--- config.mk ---
export PLATFORM = asap7
export DESIGN_NAME = mcycle_seq
export DESIGN_NICKNAME = d
export VERILOG_FILES = /design/src/rtl/mcycle_pkg.sv /design/src/rtl/mcycle_step.sv /design/src/rtl/mcycle_seq.sv
export SDC_FILE = /design/constraint.sdc
export NUM_CORES = 1
export LEC_CHECK = 0
export ABC_AREA = 1
export BUFFER_PORTS_ARGS = -buffer_cell BUFx2_ASAP7_75t_R
export CORE_ASPECT_RATIO = 1.5
export CORE_UTILIZATION = 55
export CORNER = TC
export CTS_CLUSTER_SIZE = 24
export DETAILED_ROUTE_END_ITERATION = 8
export PLACE_DENSITY_LB_ADDON = 0.12
export REMOVE_ABC_BUFFERS = 1
export SYNTH_ARGS = -nofsm -noshare
export SYNTH_HDL_FRONTEND = slang
export SYNTH_SLANG_ARGS = --single-unit
--- constraint.sdc ---
# times in ps, capacitances in fF
create_clock -name CLK -period 620 [get_ports CLK]
set_input_delay 31 -clock CLK [delete_from_list [all_inputs] [get_ports CLK]]
set_output_delay 31 -clock CLK [all_outputs]
set_load 10 [all_outputs]
--- src/rtl/mcycle_pkg.sv ---
// Shared encodings and helpers for the iterative MUL/DIV unit.
package mcycle_pkg;

  typedef enum logic [1:0] {
    MCYCLE_SMUL = 2'b00,
    MCYCLE_UMUL = 2'b01,
    MCYCLE_SDIV = 2'b10,
    MCYCLE_UDIV = 2'b11
  } mcycle_op_e;

  typedef enum logic [1:0] {
    ST_IDLE      = 2'b00,
    ST_COMPUTING = 2'b01,
    ST_DONE      = 2'b10
  } mcycle_state_e;

  function automatic logic is_div(input logic [1:0] op);
    return op[1];
  endfunction

  function automatic logic is_signed(input logic [1:0] op);
    return ~op[0];
  endfunction

endpackage

--- src/rtl/mcycle_step.sv ---
// One combinational iteration: shift-add multiply or restoring divide on a 2*WIDTH accumulator.
module mcycle_step
  import mcycle_pkg::*;
#(
  parameter int unsigned WIDTH = 32
) (
  input  logic [2*WIDTH-1:0] i_acc,
  input  logic [WIDTH-1:0]   i_operand,
  input  logic [1:0]         i_op,
  output logic [2*WIDTH-1:0] o_acc,
  output logic               o_qbit
);

  logic [WIDTH:0] w_sum;
  logic [WIDTH:0] w_rem_s;
  logic [WIDTH:0] w_trial;

  always_comb begin
    w_sum   = {1'b0, i_acc[2*WIDTH-1:WIDTH]}
            + {1'b0, (i_acc[0] ? i_operand : {WIDTH{1'b0}})};
    w_rem_s = i_acc[2*WIDTH-1:WIDTH-1];
    w_trial = w_rem_s - {1'b0, i_operand};
    o_qbit  = 1'b0;
    o_acc   = {w_sum, i_acc[WIDTH-1:1]};
    // Quotient LSB is left clear here; the sequencer merges o_qbit into it.
    if (is_div(i_op)) begin
      o_qbit = ~w_trial[WIDTH];
      o_acc  = {(o_qbit ? w_trial[WIDTH-1:0] : w_rem_s[WIDTH-1:0]),
                i_acc[WIDTH-2:0], 1'b0};
    end
  end

endmodule

--- src/rtl/mcycle_seq.sv ---
// Multi-cycle MUL/DIV sequencer: latches magnitudes on Start, iterates WIDTH times,
// applies the sign fix-up as results are registered, then pulses Done.
module mcycle_seq
  import mcycle_pkg::*;
#(
  parameter int unsigned WIDTH = 32
) (
  input  logic             CLK,
  input  logic             RESET,
  input  logic             Start,
  input  logic [1:0]       MCycleOp,
  input  logic [WIDTH-1:0] Operand1,
  input  logic [WIDTH-1:0] Operand2,
  output logic [WIDTH-1:0] Result1,
  output logic [WIDTH-1:0] Result2,
  output logic             Busy,
  output logic             Done
);

  localparam int unsigned CW = $clog2(WIDTH);

  mcycle_state_e      r_state;
  logic [CW-1:0]      r_count;
  logic [1:0]         r_op;
  logic [2*WIDTH-1:0] r_acc;
  logic [WIDTH-1:0]   r_operand;
  logic               r_sign1;
  logic               r_sign2;
  logic               r_div0;
  logic [WIDTH-1:0]   r_result1;
  logic [WIDTH-1:0]   r_result2;
  logic               r_done;

  logic [WIDTH-1:0]   w_mag1;
  logic [WIDTH-1:0]   w_mag2;
  logic [2*WIDTH-1:0] w_step_acc;
  logic               w_qbit;
  logic [2*WIDTH-1:0] w_acc_next;
  logic [2*WIDTH-1:0] w_neg;
  logic [WIDTH-1:0]   w_res1;
  logic [WIDTH-1:0]   w_res2;

  assign w_mag1 = (is_signed(MCycleOp) && Operand1[WIDTH-1]) ? -Operand1 : Operand1;
  assign w_mag2 = (is_signed(MCycleOp) && Operand2[WIDTH-1]) ? -Operand2 : Operand2;

  mcycle_step #(.WIDTH(WIDTH)) u_step (
    .i_acc     (r_acc),
    .i_operand (r_operand),
    .i_op      (r_op),
    .o_acc     (w_step_acc),
    .o_qbit    (w_qbit)
  );

  assign w_acc_next = {w_step_acc[2*WIDTH-1:1], w_step_acc[0] | w_qbit};

  // Sign fix-up on the final iteration's output; divide-by-zero overrides the quotient.
  always_comb begin
    w_neg  = -w_acc_next;
    w_res1 = w_acc_next[WIDTH-1:0];
    w_res2 = w_acc_next[2*WIDTH-1:WIDTH];
    if (is_div(r_op)) begin
      if (r_div0) begin
        w_res1 = {WIDTH{1'b1}};
      end else if (r_sign1 ^ r_sign2) begin
        w_res1 = -w_acc_next[WIDTH-1:0];
      end
      if (r_sign1) begin
        w_res2 = -w_acc_next[2*WIDTH-1:WIDTH];
      end
    end else if (r_sign1 ^ r_sign2) begin
      w_res1 = w_neg[WIDTH-1:0];
      w_res2 = w_neg[2*WIDTH-1:WIDTH];
    end
  end

  always_ff @(posedge CLK or posedge RESET) begin
    if (RESET) begin
      r_state   <= ST_IDLE;
      r_count   <= '0;
      r_op      <= '0;
      r_acc     <= '0;
      r_operand <= '0;
      r_sign1   <= 1'b0;
      r_sign2   <= 1'b0;
      r_div0    <= 1'b0;
      r_result1 <= '0;
      r_result2 <= '0;
      r_done    <= 1'b0;
    end else begin
      r_done <= 1'b0;
      case (r_state)
        ST_IDLE: begin
          if (Start) begin
            r_op      <= MCycleOp;
            r_sign1   <= is_signed(MCycleOp) & Operand1[WIDTH-1];
            r_sign2   <= is_signed(MCycleOp) & Operand2[WIDTH-1];
            r_div0    <= (Operand2 == '0);
            r_count   <= '0;
            r_acc     <= is_div(MCycleOp) ? {{WIDTH{1'b0}}, w_mag1} : {{WIDTH{1'b0}}, w_mag2};
            r_operand <= is_div(MCycleOp) ? w_mag2 : w_mag1;
            r_state   <= ST_COMPUTING;
          end
        end
        ST_COMPUTING: begin
          r_acc   <= w_acc_next;
          r_count <= r_count + CW'(1);
          if (r_count == CW'(WIDTH - 1)) begin
            r_result1 <= w_res1;
            r_result2 <= w_res2;
            r_done    <= 1'b1;
            r_state   <= ST_DONE;
          end
        end
        ST_DONE: r_state <= ST_IDLE;
        default: r_state <= ST_IDLE;
      endcase
    end
  end

  assign Busy    = ~RESET & (((r_state == ST_IDLE) & Start) | (r_state == ST_COMPUTING));
  assign Done    = r_done;
  assign Result1 = r_result1;
  assign Result2 = r_result2;

endmodule
==> out/metrics.csv, run 1 <==
metric;value;unit
r2r-start;r_acc[0];
fillCellCount;3346;
die_h;31.4;um
post-dp-hpwl;7.77;mm
status;complete, no violations;
firstDrtPassIters;4;
io_pins;135;
start_kind;register;
cts_tree;done;
r2r_end;Result2[30];
cp-end-kind;register;
area_growth_syn_to_layout;13.6;%
synth_seq_area_share;0.206;
wl_m4;882;um
rsz0062_at_grt;yes;
antenna_cells;0;
nets;3302;
synth_cell_type_count;44;
synth.avg_cell_area;0.114;um^2
gp_congestion;0.659;
drt-vias-per-instance;7.67;
wl_per_cell;2.72;um
tightest_slew;265;ps
cts.sinks;172;
syn-instance-count;2783;
fp.dieW;21.6;um
period_needed;614;ps
cap_violations;0;
hold_violations;0;
synth_compound_area_frac;0.304;
final_cells;3460;
io_buffers;134;
start_util;0.555;
synthAdderAreaFrac;0.00129;
slew_viol_final;0;
numCtsBuffers;17;
ys.flop_type;DFFASRHQNx1;
rows;108;
synth_comb_area_leader;compound AO/OA/AOI/OAI gates;
finalCritPeriodShare;0.991;
drt-m2-wl;2.83;mm
wl_m3;4.92;mm
grt_max_degree;72;
synth_xor_area_frac;0.0931;
ys_warn_count;1;
min_path_type;in -> reg;
core_region_area;570;um^2
vias;26521;
whs_path_depth;4;
worstSetupPathType;reg -> reg;
setup_viol;0;
grt_first_pass_wirelength;13.8;mm
cp.arrival;676;ps
hold_path.startpoint;Operand2[6];
ant_nets;0;
reg2reg_depth;21;
relSlewSlack;0.172;
crit_fanout;24;
grt-ovfl-total;0;
drt_iter0_drc;667;
grt_pass1_vias;23803;
worstPathRequired;682;ps
ys_ff_latch;172;
htreeDepth;4;
die_area;677;um^2
layout-drive-gt1-share;0.255;
clockBufferDepth;2;
clock_latency;93;ps
ctsRootBufferMaster;BUFx8;
clk_transition_reported_paths;16;ps
totalWireLength;9.39;mm
gr-usage-all-layers;0.166;
max_freq;1.63;GHz
fin_skew;20.6;ps
syn_area;316;um^2
holdPathEnd;r_acc[6];
drc;0;
synthSimpleGateAreaFrac;0.303;
synthArstFlopShare;1.00;
rrSetupSlack;6;ps
place_inst;3309;
[synthesized netlist by cell type, types with 39 or more instances]
master / instances / share of area
AND3x1: 58 / 0.016
DFFASRHQNx1: 172 / 0.21
NAND2x1: 373 / 0.10
XOR2x2: 146 / 0.074
NOR2x1: 366 / 0.10
BUFx2: 77 / 0.018
INVx1: 434 / 0.060
AO32x1: 60 / 0.022
OA21x2: 86 / 0.028
AND2x2: 84 / 0.023
OAI21x1: 205 / 0.076
AOI21x1: 249 / 0.092
AO21x1: 146 / 0.040
AO221x1: 39 / 0.018
[timing repair]
item	4_1_cts	5_1_grt
pin swaps	3	30
hold buffers	60	0
resized for setup	1	15
endpoints found under the hold margin	116	0
endpoints found under the setup margin	7	22
setup buffers	6	53
[layout make-up]
type                       count  area (um^2)  area share
sequential                   172         65.2       0.182
timing repair buffer         369         30.4      0.0847
tie                          172         7.52      0.0210
tap                          216         6.30      0.0175
multi-input combinational   2053          222       0.619
clock buffer                  22         5.98      0.0167
clock inverter                10         1.41     0.00394
inverter                     446         19.8      0.0551
[metrics by stage]
step                 util  setup slack (ps)  hold slack, ps  TNS (ps)  instance area (um^2)
floorplan               -              -923            41.8    -75229                   314
global placement    0.598           -0.0603            57.0   -0.0603                   341
detailed placement  0.598             -6.72            57.4     -11.8                   341
CTS                 0.620            0.0757          0.0744         0                   354
global route        0.630             -6.05            4.16     -24.2                   359
finish              0.630              5.83            3.55         0                   359
[metal layers]
metal,GRT usage,vias up,part of all wire
M4,0.0284,266,0.094
M1,-,9796,-
M2,0.332,14548,0.30
M7,0,-,0.00021
M5,0.0866,2,0.081
M3,0.360,1907,0.52
M6,0,2,0
[worst max path at each step]
stage,startpoint,to,slack [ps],depth (start not counted)
2_1_floorplan,r_op[1],Result2[30],-923,16
3_3_place_gp,r_acc[0],Result2[22],-0.06,21
3_5_place_dp,r_acc[0],Result2[22],-7,21
4_1_cts,r_operand[26],Result2[29],0.08,20
5_1_grt,r_acc[33],Result2[22],-6,19
6_report,r_acc[0],Result2[30],6,21
[cell families (layout without fill, tap and decap cells)]
kind of cell / after synthesis / in the layout
adder cells (fa/ha/maj): 2 / 2
XOR/XNOR: 183 / 183
flip-flops: 172 / 172
AND/OR/NAND/NOR: 1021 / 1021
AO/OA/AOI/OAI: 847 / 847
buffers and inverters: 557 / 847
other: 1 / 172
[registers in the layout, indices dropped and copies added, names as in the netlist]
register and cells:
r_div0 1, Result2 32, r_sign2 1, r_sign1 1, Done 1, r_acc 64, r_count 5, r_operand 32
r_op 1, Result1 32, r_state 2
[worst max-delay path: stages, from the launching register on]
cell	delay, ps
DFFASRHQNx1	60
BUFx6f	29
BUFx6f	29
OR3x2	52
NAND2x1	26
NOR2x1	27
NAND2x1	26
NOR2x1	26
AND2x2	29
NAND2x2	18
INVx1	22
OAI21x1	19
AOI21x1	16
AOI21x1	35
BUFx3	30
NAND2x1	10
NOR2x1	20
NAND3x1	17
OAI21x1	18
NAND2x1	14
XOR2x1	28
OAI21x1	14
[placed cells by master, fill, tap and decap left out, types with 16 or more instances in the layout]
master,instances
AO32x1,60
NAND2x1,366
AOI22x1,32
OAI21x1,205
OA21x2,86
BUFx6f,16
NOR2x2,22
TIEHIx1,172
NOR3x1,28
AND3x1,58
OR3x1,29
BUFx16f,16
XNOR2x2,32
NAND3x1,27
INVx1,430
DFFASRHQNx1,172
AO21x1,146
BUFx2,196
BUFx3,158
AO221x1,39
XOR2x2,146
NOR2x1,361
NAND2x2,22
AND2x2,84
AOI21x1,249
Power of run 1 is not shown: default switching activity piles up to over one toggle a cycle in this logic, so the estimate is an artifact.
==> run 2: changes to the inputs <==
- CORE_MARGIN: unset -> 1.2
==> out/metrics.csv, run 2 (synthesis gave the netlist of run 1 again) <==
metric;value;unit;change
regMostFlops;r_acc;;
wl_m3;4.99;mm;+1.5%
layout-drive-gt1-share;0.265;;+0.0108
cap_violations;0;;unchanged
cp-end-kind;register;;
max_freq;1.63;GHz;-0.19%
die_h;31.8;um;+1.3%
post-dp-hpwl;7.68;mm;-1.1%
fin_skew;11.0;ps;-9.63 ps
tightest_slew;257;ps;-7.93 ps
setup_viol;0;;unchanged
ctsRootBufferMaster;BUFx8;;
start_kind;register;;
largest_reg_flops;64;;unchanged
gp_congestion;0.666;;+0.97%
slew_viol_final;0;;unchanged
antenna_cells;0;;unchanged
max_stage_delay;80;ps;+20 ps
cp.arrival;679;ps;+3 ps
clock_latency;87;ps;-6 ps
fp.dieW;22.0;um;+1.9%
worstPathRequired;684;ps;+2 ps
status;complete, no violations;;
cts_tree;done;;
finalCritPeriodShare;0.992;;+0.00189
cpMaxStageDelayCell;DFFASRHQNx1;;
core_region_area;568;um^2;-0.28%
nets;3324;;+0.67%
drt-vias-per-instance;7.64;;-0.30%
rsz0062_at_grt;yes;;
drc;0;;unchanged
crit_fanout;12;;-50%
relSlewSlack;0.197;;+0.0248
layout_common_cells;425 x INVx1, 362 x NAND2x1, 352 x NOR2x1;;
grt_max_degree;71;;-1.4%
rows;108;;unchanged
numCtsBuffers;17;;unchanged
io_buffers;134;;unchanged
wl_per_cell;2.71;um;-0.33%
vias;26609;;+0.33%
grt_pass1_vias;23718;;-0.36%
area_growth_syn_to_layout;14.6;%;
final_common_cell;INVx1;;
start_util;0.556;;+0.00154
grt_first_pass_wirelength;13.5;mm;-1.7%
hold_violations;0;;unchanged
die_area;698;um^2;+3.2%
io_pins;135;;unchanged
totalWireLength;9.42;mm;+0.31%
ant_nets;0;;unchanged
cts.sinks;172;;unchanged
wl_m4;917;um;+4.0%
final.setup.tns;0;ps;unchanged
grt-ovfl-total;0;;unchanged
period_needed;615;ps;+1.17 ps
crit_chain;BUFx3 -> XNOR2x2 -> NAND2x1 -> NOR2x1 -> NAND2x1 -> AOI21x1 -> OAI21x1 -> NAND3x1 -> NAND2x1 -> BUFx4 -> NAND2x1 -> AOI21x1 -> NOR2x1 -> NAND2x2 -> NOR2x2 -> AOI21x1 -> NOR2x1 -> NOR2x1 -> XOR2x1 -> AO21x2;;
firstDrtPassIters;4;;unchanged
worstSetupPathType;reg -> reg;;
gr-usage-all-layers;0.158;;-0.00820
min_path_type;in -> reg;;
clk_transition_reported_paths;16;ps;about the same
htreeDepth;4;;unchanged
clockBufferDepth;2;;unchanged
drt_iter0_drc;427;;-36%
drt-m2-wl;2.85;mm;+0.39%
run 2: worst max-delay path, delay by kind of cell (launching register included):
family,cells,cell delay (ps)
compound gates,5,123
buf+inv,2,82
xor+xnor,2,60
simple gates,11,239
flops,1,80
run 2: per-stage QoR:
step / hold WS (ps) / setup WS (ps) / instances / instance area, um^2 / utilization
6_report: 2.41 / 4.66 / 3482 / 362 / 0.637
2_1_floorplan: 41.8 / -923 / 2843 / 314 / -
4_1_cts: 0.0103 / -1.20 / 3384 / 352 / 0.619
3_5_place_dp: 57.4 / 3.94 / 3296 / 340 / 0.598
3_3_place_gp: 57.0 / 13.1 / 3296 / 340 / 0.598
5_1_grt: 0.584 / -2.97 / 3482 / 362 / 0.637
run 2: final cells by class:
type	instances	area, um^2
timing repair buffer	391	32.7
fill	3239	206
sequential	172	65.2
clock buffer	23	6.18
clock inverter	9	1.34
tap	216	6.30
tie	172	7.52
inverter	446	19.9
multi-input combinational	2053	223
run 2: worst paths after layout:
check / from / end / slack [ps] / cells after the start
worst max register to register: r_acc[45] / Result2[14] / 5 / 20
worst min register to register: Result2[12] / Result2[12] / 56 / 1
max in group asynchronous: RESET / Result1[10] / 439 / 5
worst min-delay path: Operand2[20] / r_operand[20] / 2 / 4
worst max-delay path: r_acc[45] / Result2[14] / 5 / 20
min in group asynchronous: RESET / r_operand[27] / 17 / 4
run 2: per-layer routing:
metal	vias up	share of wire	track usage
M2	14620	0.30	0.313
M4	278	0.097	0.0268
M6	0	0	0
M5	0	0.071	0.0735
M7	-	0	0
M3	1871	0.53	0.350
M1	9840	-	-
run 2: what timing repair did:
item	in CTS	in global routing
resized for setup	4	38
gates cloned	0	2
setup buffers	2	95
setup endpoints to repair	5	25
hold endpoints to repair	94	1
hold buffers	54	1
pin swaps	0	49
Power of run 2 is left out for the same reason.
